<file path="config.mk">
export PLATFORM = ihp-sg13g2
export DESIGN_NAME = bitwise_logic_unit
export DESIGN_NICKNAME = d
export VERILOG_FILES = /design/src/rtl/bitwise_logic_unit.sv
export SDC_FILE = /design/constraint.sdc
export NUM_CORES = 1
export LEC_CHECK = 0
export BUFFER_PORTS_ARGS = -buffer_cell sg13g2_buf_1
export CORE_AREA = 20 20 94 97
export CTS_BUF_LIST = sg13g2_buf_4 sg13g2_buf_8
export CTS_CLUSTER_SIZE = 8
export DETAILED_ROUTE_END_ITERATION = 10
export DIE_AREA = 0 0 114 117
export HOLD_SLACK_MARGIN = 0.15
export PLACE_DENSITY = 0.87
export SKIP_CTS_REPAIR_TIMING = 1
export SYNTH_ARGS = -nofsm -noshare
export SYNTH_HDL_FRONTEND = slang
export SYNTH_SLANG_ARGS = --single-unit
</file>
<file path="constraint.sdc">
create_clock -name clk -period 2.4 [get_ports clk]
set_input_delay 0.48 -clock clk [delete_from_list [all_inputs] [get_ports clk]]
set_output_delay 0.48 -clock clk [all_outputs]
set_load 0.01 [all_outputs]
</file>
<file path="src/rtl/bitwise_logic_unit.sv">
// Two-stage streaming bitwise logic unit: S1 holds operands, S2 holds result plus zero/parity flags.
// Optional accumulator feedback operand is compiled in when BLU_ACC_EN is defined.
module bitwise_logic_unit #(
  parameter int WIDTH = 8
) (
  input  logic             clk,
  input  logic             rst_n,
  input  logic             in_valid,
  output logic             in_ready,
  input  logic [2:0]       op,
  input  logic [WIDTH-1:0] a,
  input  logic [WIDTH-1:0] b,
`ifdef BLU_ACC_EN
  input  logic             acc,
`endif
  output logic             out_valid,
  input  logic             out_ready,
  output logic [WIDTH-1:0] y,
  output logic             zero,
  output logic             parity
);

  typedef enum logic [2:0] {
    OP_AND  = 3'b000,
    OP_OR   = 3'b001,
    OP_XOR  = 3'b010,
    OP_NAND = 3'b011,
    OP_NOR  = 3'b100,
    OP_XNOR = 3'b101,
    OP_NOTA = 3'b110,
    OP_NOTB = 3'b111
  } op_e;

  logic             s1_valid;
  op_e              s1_op;
  logic [WIDTH-1:0] s1_a;
  logic [WIDTH-1:0] s1_b;

  logic             accept;
  logic             s1_adv;
  logic [WIDTH-1:0] opnd_a;
  logic [WIDTH-1:0] y_next;
  logic             zero_next;
  logic             parity_next;

  // S2 is free when empty or draining this cycle; in_ready follows out_ready combinationally.
  assign s1_adv   = s1_valid && (!out_valid || out_ready);
  assign in_ready = !s1_valid || s1_adv;
  assign accept   = in_valid && in_ready;

`ifdef BLU_ACC_EN
  logic             s1_acc;
  logic [WIDTH-1:0] acc_q;

  // acc_q always holds the most recent result to enter S2, so chained words see the previous result.
  assign opnd_a = s1_acc ? acc_q : s1_a;

  always_ff @(posedge clk or negedge rst_n) begin
    if (!rst_n) begin
      s1_acc <= 1'b0;
      acc_q  <= '0;
    end else begin
      if (accept) s1_acc <= acc;
      if (s1_adv) acc_q <= y_next;
    end
  end
`else
  assign opnd_a = s1_a;
`endif

  always_comb begin
    y_next = '0;
    case (s1_op)
      OP_AND:  y_next = opnd_a & s1_b;
      OP_OR:   y_next = opnd_a | s1_b;
      OP_XOR:  y_next = opnd_a ^ s1_b;
      OP_NAND: y_next = ~(opnd_a & s1_b);
      OP_NOR:  y_next = ~(opnd_a | s1_b);
      OP_XNOR: y_next = ~(opnd_a ^ s1_b);
      OP_NOTA: y_next = ~opnd_a;
      OP_NOTB: y_next = ~s1_b;
      default: y_next = '0;
    endcase
  end

  assign zero_next   = ~|y_next;
  assign parity_next = ^y_next;

  always_ff @(posedge clk or negedge rst_n) begin
    if (!rst_n) begin
      s1_valid <= 1'b0;
      s1_op    <= OP_AND;
      s1_a     <= '0;
      s1_b     <= '0;
    end else begin
      if (accept) begin
        s1_valid <= 1'b1;
        s1_op    <= op_e'(op);
        s1_a     <= a;
        s1_b     <= b;
      end else if (s1_adv) begin
        s1_valid <= 1'b0;
      end
    end
  end

  // Result registers only move on an S1 advance, so they hold while stalled.
  always_ff @(posedge clk or negedge rst_n) begin
    if (!rst_n) begin
      out_valid <= 1'b0;
      y         <= '0;
      zero      <= 1'b0;
      parity    <= 1'b0;
    end else begin
      if (s1_adv) begin
        out_valid <= 1'b1;
        y         <= y_next;
        zero      <= zero_next;
        parity    <= parity_next;
      end else if (out_valid && out_ready) begin
        out_valid <= 1'b0;
      end
    end
  end

endmodule
</file>
* Word-level counts from Yosys, hierarchy flattened
Index checks and enable logic that the tools add are counted.
Word-level totals: register bits 31, output and inout bits 12
Cells by class: equal/unequal tests 7, mux-type cells 5, bitwise operators 8, reduce and logical (&&, ||, !) cells 13
Operator list (count):
- $pmux W8 S8 | 1
- $not A8 Y8 | 5
- $eq A3 B3 Y1 const B | 4
- $and A8 B8 Y8 | 1
- $or A8 B8 Y8 | 1
- $reduce_or A8 Y1 | 1
- $reduce_xor A8 Y1 | 1
- $xor A8 B8 Y8 | 1
- $eq A3 B2 Y1 const B | 2
- $mux W1 | 4
- $reduce_bool A2 Y1 | 2
- $eq A3 B1 Y1 const B | 1
- $logic_and A1 B1 Y1 | 3
- $logic_not A1 Y1 | 3
- $logic_not A3 Y1 | 1
- $logic_or A1 B1 Y1 | 2

* Depth between registers and ports, before layout
Gate-level depths: netlist of run 1.
depth in word-level cells 6, mapped depth 10, gate-level depth less buffers 8

* Worst setup path after synthesis of run 1
No wires, ideal clock.
path kind input to register, from in out_ready, to reg s1_op[2], arrival time 1285 ps, data required time 2278 ps, slack 992 ps, cell stages on the path 5, buffers on the path 2, cell sequence nand3b_1 nand2_1 buf_2 buf_1 mux2_1
Between the ends: cells in the longest elaborated chain, start to end 4
RTL lines:
- from (decl) | line 17 | input logic out_ready,
- $logic_or A1 B1 Y1 | line 47 | assign s1_adv = s1_valid && (!out_valid || out_ready);
- $logic_and A1 B1 Y1 | line 47
- $logic_or A1 B1 Y1 | line 48 | assign in_ready = !s1_valid || s1_adv;
- $logic_and A1 B1 Y1 | line 49 | assign accept = in_valid && in_ready;
- to (signal assigned) | line 98 | s1_op <= op_e'(op);
- to (decl) | line 35 | op_e s1_op;
Every way passes these cells. A chain may end at the register's enable or synchronous reset.

* Final worst setup path of run 1
from reg s1_op[2], to reg parity
Between the ends: cells in the longest elaborated chain, start to end 3, elaborated cells between the ends (all ways) 10, those cells by class eq/ne (7); mux (1); reduce/logical (2)
RTL lines:
- $eq A3 B3 Y1, or another cell as far along | line 73 | case (s1_op)
- $pmux W8 S8 (*) | line 73
- $reduce_xor A8 Y1 (*) | line 87 | assign parity_next = ^y_next;
- to (signal assigned) | line 119 | parity <= parity_next;
- to (decl) | line 20 | output logic parity
Every way passes the cells marked *; elsewhere a longest branch is shown, timed or not.

==> metrics, run 1 <==
most common cell in the netlist o21ai_1; area growth from synthesis to layout 10.1%; Core Area 5270 um2; drt pass-1 iters 4; GR Overflow Total 0; max cap viols 0; routed vias 1428; hold slack 0.281 ns; routed vias/inst 6.21; Worst Min Path Start zero$_DFFE_PN0P_; H-tree depth 3; Placer Congestion 0.474; Worst R2R Start s1_op[2]$_DFFE_PN0P_; WP data required 2.49 ns; GRT Overall Usage 0.0600; synthesized flop and latch total 31; Avg Inst Size Synth 18.0 um2; Crit. End Element flop; initial antenna violation count 0; Detailed Place HPWL 4380 um; Clk Latency, worst-skew pair 0.22 ns; crit path kind reg -> reg; Clk Tree Root Cell buf_4; pre-CTS WS 0.913 ns; clock-pin slew on the worst setup and hold paths 0.04 ns; # nets final 254; top-area cell type share of the netlist area 0.467; Reg2Reg Depth 9; WP data arrival 1.59 ns; final WL 5480 um; post-synth top area cell dfrbpq_1; ys flop type dfrbpq_1; RSZ-0062 raised after global routing false; Post-Syn Nets 204; DIE AREA 13300 um2; per-cell routed wire length 23.8 um; Initial Util 0.616; Tapcells 0; outcome complete, no violations; Hold Path Class reg -> reg; DRT iter0 DRCs 135; CTS tree built; Ports 35; hold path cells 2; largest net degree at the start of global routing 9; TritonCTS buffer count 9; FP Rows 19; Ant. Diodes 0; FMAX 0.667 GHz; die height 117 um; top post-synthesis cells by count o21ai_1, dfrbpq_1, mux2_1, a21oi_1, nand2_1; crit path max fanout 8; Slew headroom 0.909; Startpoint Class flop; Final period util 0.625; layout cell share with drive strength beyond 1 0.0739; Leakage 0.126 uW; vias in the first global route 1413; Worst VDD drop 0.00298 V; worst slew pin tran 0.228 ns; first-pass GRT wire length 8620 um; Residual DRC 0; final setup vio count 0; sequential area share after synthesis 0.467; Worst R2R Setup Slack 0.90 ns; Synth area leaders dfrbpq_1, mux2_1, o21ai_1; Final Non-Filler Cells 230; Distinct cells, synth 18; Final TNS setup 0 ns; RR Endpoint parity$_DFFE_PN0P_; min Tclk post-route 1.50 ns; CTS Sinks 31; Yosys warnings 1; placed instance count 220; Pwr Density 431 nW/um2; Final Max Slew Viols 0; max-fanout violation count 0; Port Buffers 34; worst clock skew 0.00564 ns; final worst slack 0.900 ns; Hold Path End zero$_DFFE_PN0P_; Final Hold Viols 0; synthesized area 3250 um2; Max Root-Sink Buffers 2; die width 114 um; Syn Inst Count 181; antenna viol nets, final 0
kinds of logic after synthesis:
family / share of synthesized area
AO/OA/AOI/OAI: 0.202
AND/OR/NAND/NOR: 0.0910
flip-flops: 0.467
multiplexers: 0.151
buffers and inverters: 0.0580
XOR/XNOR: 0.0313
how the worst max path moves through the flow:
stage	startpoint	endpoint	slack, ns	cells after the start
CTS	s1_op[1]$_DFFE_PN0P_	parity$_DFFE_PN0P_	0.92	10
global route	s1_op[1]$_DFFE_PN0P_	parity$_DFFE_PN0P_	0.79	10
floorplan	out_ready	s1_op[2]$_DFFE_PN0P_	0.99	5
global placement	out_ready	s1_op[2]$_DFFE_PN0P_	0.93	5
finish	s1_op[2]$_DFFE_PN0P_	parity$_DFFE_PN0P_	0.90	9
detailed placement	out_ready	opnd_a[7]$_DFFE_PN0P_	0.91	5
per-stage QoR:
step / total power (uW) / area (um2) / util
after floorplan: 1200 / 3250 / -
after global placement: 1290 / 3440 / 0.653
after detailed placement: 1300 / 3440 / 0.653
after CTS: 1560 / 3580 / 0.679
after global routing: 1620 / 3580 / 0.679
final: 1540 / 3580 / 0.679
critical path: stages (launching register included):
cell and delay (ns):
dfrbpq_1 0.26, buf_1 0.17, and2_1 0.22, o21ai_1 0.09, o21ai_1 0.08, a21oi_2 0.12
xnor2_1 0.13, xnor2_1 0.12, xnor2_1 0.11, o21ai_1 0.08
state kept, by name, indices dropped and copies added (netlist names):
| name | count |
|---|---|
| out_valid | 1 |
| opnd_a | 8 |
| zero | 1 |
| y | 8 |
| s1_valid | 1 |
| s1_b | 8 |
| parity | 1 |
| s1_op | 3 |
per-layer routing:
layer | GRT usage | routed length (um)
Metal2 | 0.150 | 2870
Metal3 | 0.0954 | 2430
Metal5 | 0 | 0
Metal4 | 0 | 184
cell type report:
class	count	area, um2
clock buffer	9	131
clock inverter	1	5.44
fill	262	1690
inverter	2	10.9
multi-input combinational	136	1540
sequential	31	1520
timing repair buffer	51	370
where the power goes:
part	internal, uW	switching (uW)	total [uW]
logic	185	199	384
clock network	138	117	255
registers	838	65.8	903
total	1160	381	1540
cells in the final DEF (no fill, tap or decap), types with 8 or more instances in the layout:
cell type  instances
a22oi_1            8
mux2_1            27
dfrbpq_1          31
o21ai_1           34
nor2_1             8
nand2b_1          11
buf_4              9
nand2_1           13
buf_1             51
a21oi_2            8
a21oi_1           16
Note: power is estimated with default switching activity, not from simulation.
==> run 2: changes to the inputs <==
- CORE_AREA: 20 20 94 97 -> 20 20 97 100
- DIE_AREA: 0 0 114 117 -> 0 0 117 120
- PLACE_DENSITY: 0.87 -> 0.81
- clock period: 2.4 -> 1.41 ns (I/O delays scaled with it)
==> run 2 against run 1 <==
Compared with the run above:
- die area is 5.3% higher
- global-route usage about the same
- register-to-register slack worse by 0.77 ns
- setup slack got worse by 0.77 ns
- core utilization fell by 4.6 points
- total power is 72% higher
- routed wire length increased by 0.78%
- final area is 2.7% higher
- combinational power rose by 78%
- critical path depth is the same
- largest cell class unchanged
- largest power group unchanged
==> metrics, run 2 (synthesis gave the netlist of run 1 again) <==
commonest cells after routing, fill and taps aside buf_1, o21ai_1, dfrbpq_1 (unchanged); Port Buffers 34 (unchanged); Ports 35 (unchanged); CP cell instances buf_1 -> o21ai_1 -> nand2_1 -> a22oi_1 -> a21oi_2 -> xnor2_1 -> xnor2_1 -> xnor2_1 -> o21ai_1 (was buf_1 -> and2_1 -> o21ai_1 -> o21ai_1 -> a21oi_2 -> xnor2_1 -> xnor2_1 -> xnor2_1 -> o21ai_1); Residual DRC 0 (unchanged); Placer Congestion 0.496 (was 0.474); Tapcells 0 (unchanged); crit-path most repeated cell xnor2_1; clock-pin slew on the worst setup and hold paths 0.04 ns (about the same); final worst slack 0.129 ns (was 0.900 ns); H-tree depth 3 (unchanged); antenna viol nets, final 0 (unchanged); initial antenna violation count 0 (unchanged); commonest non-fill, non-tap cell in the layout buf_1 (unchanged); TritonCTS buffer count 9 (unchanged); crit path max fanout 6 (was 8); Tot Pwr 2650 uW (was 1540 uW); Worst path max stage delay 0.22 ns (was 0.26 ns); Leakage 0.152 uW (was 0.126 uW); Worst VDD drop 0.00490 V (was 0.00298 V); routed vias/inst 6.14 (was 6.21); first-pass GRT wire length 9030 um (was 8620 um); die width 117 um (was 114 um); worst clock skew 0.00490 ns (was 0.00564 ns); min Tclk post-route 1.28 ns (was 1.50 ns); Final Hold Viols 0 (unchanged); Hold Path Class in -> reg (was reg -> reg); RSZ-0062 raised after global routing false (unchanged); largest net degree at the start of global routing 9 (unchanged); # nets final 260 (was 254); Detailed Place HPWL 4400 um (was 4380 um); Slew headroom 0.885 (was 0.909); Max Root-Sink Buffers 2 (unchanged); die height 120 um (was 117 um); Pwr Density 721 nW/um2 (was 431 nW/um2); Worst R2R Start s1_op[1]$_DFFE_PN0P_ (was s1_op[2]$_DFFE_PN0P_); FP Rows 20 (was 19); drt pass-1 iters 4 (unchanged); placed instance area 3540 um2 (was 3440 um2); slowest CP cell dfrbpq_2 (was dfrbpq_1); max-fanout violation count 0 (unchanged); CP startpoint s1_op[1]$_DFFE_PN0P_ (was s1_op[2]$_DFFE_PN0P_); Core Area 5810 um2 (was 5270 um2); Ant. Diodes 0 (unchanged); WP data arrival 1.37 ns (was 1.59 ns); layout cell share with drive strength beyond 1 0.0932 (was 0.0739); per-cell routed wire length 23.4 um (was 23.8 um); Final period util 0.908 (was 0.625); max cap viols 0 (unchanged); Final TNS setup 0 ns (unchanged); final core occ 0.633 (was 0.679); crit path kind reg -> reg (unchanged); Clk Latency, worst-skew pair 0.22 ns (about the same); FMAX 0.781 GHz (was 0.667 GHz); vias in the first global route 1479 (was 1413); final setup vio count 0 (unchanged); DRT iter0 DRCs 66 (was 135); WP data required 1.50 ns (was 2.49 ns); GR Overflow Total 0 (unchanged); Crit. End Element flop (unchanged); worst slew pin tran 0.287 ns (was 0.228 ns); outcome complete, no violations (unchanged); CTS Sinks 31 (unchanged); GRT Overall Usage 0.0595 (was 0.0600); routed vias 1448 (was 1428); Initial Util 0.560 (was 0.616); final WL 5520 um (was 5480 um); Startpoint Class flop (unchanged); Worst Min Path Start in_valid (was zero$_DFFE_PN0P_); Final Max Slew Viols 0 (unchanged); Clk Tree Root Cell buf_4 (unchanged); cell area after layout 3680 um2 (was 3580 um2); pre-CTS WS 0.114 ns (was 0.913 ns); Worst R2R Setup Slack 0.13 ns (was 0.90 ns); DIE AREA 14000 um2 (was 13300 um2); area growth from synthesis to layout 13.1% (was 10.1%); CTS tree built (unchanged)
## run 2: changes by cell type in the layout (fill, tap and decap cells not counted)
cell	before	now
dfrbpq_2	0	2
buf_8	0	3
dfrbpq_1	31	29
buf_1	51	54
## run 2: cell type report
class                      instances  area, um2
sequential                        31       1520
fill                             309       2130
inverter                           2       10.9
timing repair buffer              57        463
clock inverter                     1       5.44
clock buffer                       9        131
multi-input combinational        136       1540
## run 2: critical path: cells and delay by family (launching register included)
family	cells	cell delay, ns
AO/OA/AOI/OAI	4	0.39
XOR/XNOR	3	0.33
buffers and inverters	1	0.13
flip-flops	1	0.22
AND/OR/NAND/NOR	1	0.08
## run 2: power by group
group | internal [uW] | switching (uW)
Combinational | 337 | 345
Sequential | 1430 | 107
Clock | 235 | 196
Total | 2000 | 648
## run 2: stage by stage
step	hold slack, ns	cells
global placement	0.273	226
floorplan	0.273	181
global route	0.219	236
CTS	0.217	236
finish	0.231	236
detailed placement	0.276	226
## run 2: path summary, 6_finish.rpt
path	endpoint	cells past startpoint
worst max-delay path	parity$_DFFE_PN0P_	9
worst min-delay path	s1_valid$_DFFE_PN0P_	2
worst max register to register	parity$_DFFE_PN0P_	9
worst min register to register	parity$_DFFE_PN0P_	2
max in group asynchronous	s1_b[7]$_DFFE_PN0P_	2
min in group asynchronous	s1_b[1]$_DFFE_PN0P_	1
## run 2: layer usage
layer   global-route usage  wire (um)  vias to the layer above
Metal1                   -          -                      786
Metal2               0.154       2900                      615
Metal5                   0         16                        -
Metal3              0.0928       2380                       43
Metal4                   0        225                        4
==> run 3: changes to the inputs <==
- BUFFER_PORTS_ARGS: -buffer_cell sg13g2_buf_1 -> -buffer_cell sg13g2_buf_2
- CORE_AREA: 20 20 97 100 -> 20 20 126 129
- DIE_AREA: 0 0 117 120 -> 0 0 146 149
- PLACE_DENSITY: 0.81 -> not set
==> run 3 against run 2 <==
Compared with the run above:
- setup slack got worse by 0.023 ns
- die area rose by 55%
- register-to-register slack got worse by 0.02 ns
- via count rose by 0.35%
- cell count fell by 0.42%
- highest routed layer unchanged
- hold slack got worse by 0.0064 ns
- maximum frequency fell by 1.8%
- routed wire length rose by 12%
==> metrics, run 3 (synthesis gave the netlist of run 1 again) <==
drt pass-1 iters 4 (unchanged); pre-CTS WS 0.0961 ns (was 0.114 ns); Leakage 0.483 uW (was 0.152 uW); Clk Tree Root Cell buf_4 (unchanged); Final period util 0.925 (was 0.908); TritonCTS buffer count 9 (unchanged); FMAX 0.767 GHz (was 0.781 GHz); worst slew pin tran 0.236 ns (was 0.287 ns); CTS tree built (unchanged); # nets final 259 (was 260); GR Overflow Total 0 (unchanged); Worst VDD drop 0.00795 V (was 0.00490 V); Pwr Density 726 nW/um2 (was 721 nW/um2); Startpoint Class flop (unchanged); largest net degree at the start of global routing 9 (unchanged); first-pass GRT wire length 9440 um (was 9030 um); outcome complete, no violations (unchanged); DIE AREA 21800 um2 (was 14000 um2); Detailed Place HPWL 4810 um (was 4400 um); routed vias 1453 (was 1448); WL Metal4 107 um (was 225 um); Hold Path Class in -> reg (unchanged); Residual DRC 0 (unchanged); Crit. End Element flop (unchanged); worst clock skew 0.00478 ns (was 0.00490 ns); placed instance count 225 (was 226); cell area after layout 3690 um2 (was 3680 um2); final setup vio count 0 (unchanged); GRT Overall Usage 0.0401 (was 0.0595); Tapcells 0 (unchanged); die height 149 um (was 120 um); wire length on Metal3 2840 um (was 2380 um); Final Max Slew Viols 0 (unchanged); area growth from synthesis to layout 13.5% (was 13.1%); CTS Sinks 31 (unchanged); routed vias/inst 6.18 (was 6.14); crit path max fanout 8 (was 6); final worst slack 0.106 ns (was 0.129 ns); layout cell share with drive strength beyond 1 0.247 (was 0.0932); Max Root-Sink Buffers 2 (unchanged); Clk Latency, worst-skew pair 0.22 ns (about the same); antenna viol nets, final 0 (unchanged); Final TNS setup 0 ns (unchanged); commonest non-fill, non-tap cell in the layout buf_2 (was buf_1); Final Non-Filler Cells 235 (was 236); WP data required 1.51 ns (was 1.50 ns); RSZ-0062 raised after global routing false (unchanged); Slew headroom 0.906 (was 0.885); H-tree depth 3 (unchanged); final WL 6160 um (was 5520 um); Initial Util 0.291 (was 0.560); Final Hold Viols 0 (unchanged); min Tclk post-route 1.30 ns (was 1.28 ns); Placer Congestion 0.480 (was 0.496); initial antenna violation count 0 (unchanged); DRT iter0 DRCs 91 (was 66); Tot Pwr 2680 uW (was 2650 uW); crit path kind reg -> reg (unchanged); Ports 35 (unchanged); max-fanout violation count 0 (unchanged); Core Area 11200 um2 (was 5810 um2); FP Rows 28 (was 20); die width 146 um (was 117 um); per-cell routed wire length 26.2 um (was 23.4 um); Top Layer Used Metal5 (unchanged); Ant. Diodes 0 (unchanged); commonest cells after routing, fill and taps aside buf_2, o21ai_1, dfrbpq_1 (was buf_1, o21ai_1, dfrbpq_1); clock-pin slew on the worst setup and hold paths 0.04 ns (about the same); WP data arrival 1.41 ns (was 1.37 ns); Metal2 wire length 3210 um (was 2900 um); Port Buffers 34 (unchanged); placed instance area 3550 um2 (was 3540 um2); vias in the first global route 1467 (was 1479); max cap viols 0 (unchanged)
==> run 3: worst paths after layout <==
path | startpoint | endpoint | slack, ns | cells past startpoint
min in group asynchronous | rst_n | s1_op[1]$_DFFE_PN0P_ | 0.30 | 1
max in group asynchronous | rst_n | y[0]$_DFFE_PN0P_ | 0.81 | 2
setup / recovery | s1_op[0]$_DFFE_PN0P_ | parity$_DFFE_PN0P_ | 0.11 | 9
hold / removal | in_valid | s1_valid$_DFFE_PN0P_ | 0.22 | 2
hold reg to reg | parity$_DFFE_PN0P_ | parity$_DFFE_PN0P_ | 0.28 | 2
setup reg to reg | s1_op[0]$_DFFE_PN0P_ | parity$_DFFE_PN0P_ | 0.11 | 9
==> run 3: area by class of cell <==
cell class,count,area [um2]
inverters,2,10.9
multi-input cells,136,1550
clock buffers,9,131
clock inverters,1,5.44
fillers,748,7490
flip-flops and latches,31,1520
repair buffers,56,479
==> run 3: per-layer routing <==
metal   vias up  global-route usage
Metal4        2                   0
Metal1      780                   -
Metal2      646              0.0989
Metal5        -                   0
Metal3       25              0.0660
==> run 3: metrics by stage <==
stage                      util  hold WS [ns]
after floorplan               -         0.273
after global placement    0.318         0.276
after detailed placement  0.318         0.278
after CTS                 0.330         0.212
after global routing      0.330         0.211
final                     0.330         0.224
==> run 3: worst max-delay path: stages (launching register included) <==
cell,delay (ns)
dfrbpq_1,0.24
buf_1,0.19
a21oi_1,0.06
o21ai_1,0.10
a22oi_1,0.09
a21oi_2,0.11
xnor2_1,0.12
xnor2_1,0.12
xnor2_1,0.10
o21ai_1,0.06
==> run 3: report_power, final <==
part / total, uW / switching, uW / internal [uW]
Clock: 439 / 203 / 235
Sequential: 1540 / 109 / 1430
Combinational: 704 / 349 / 355
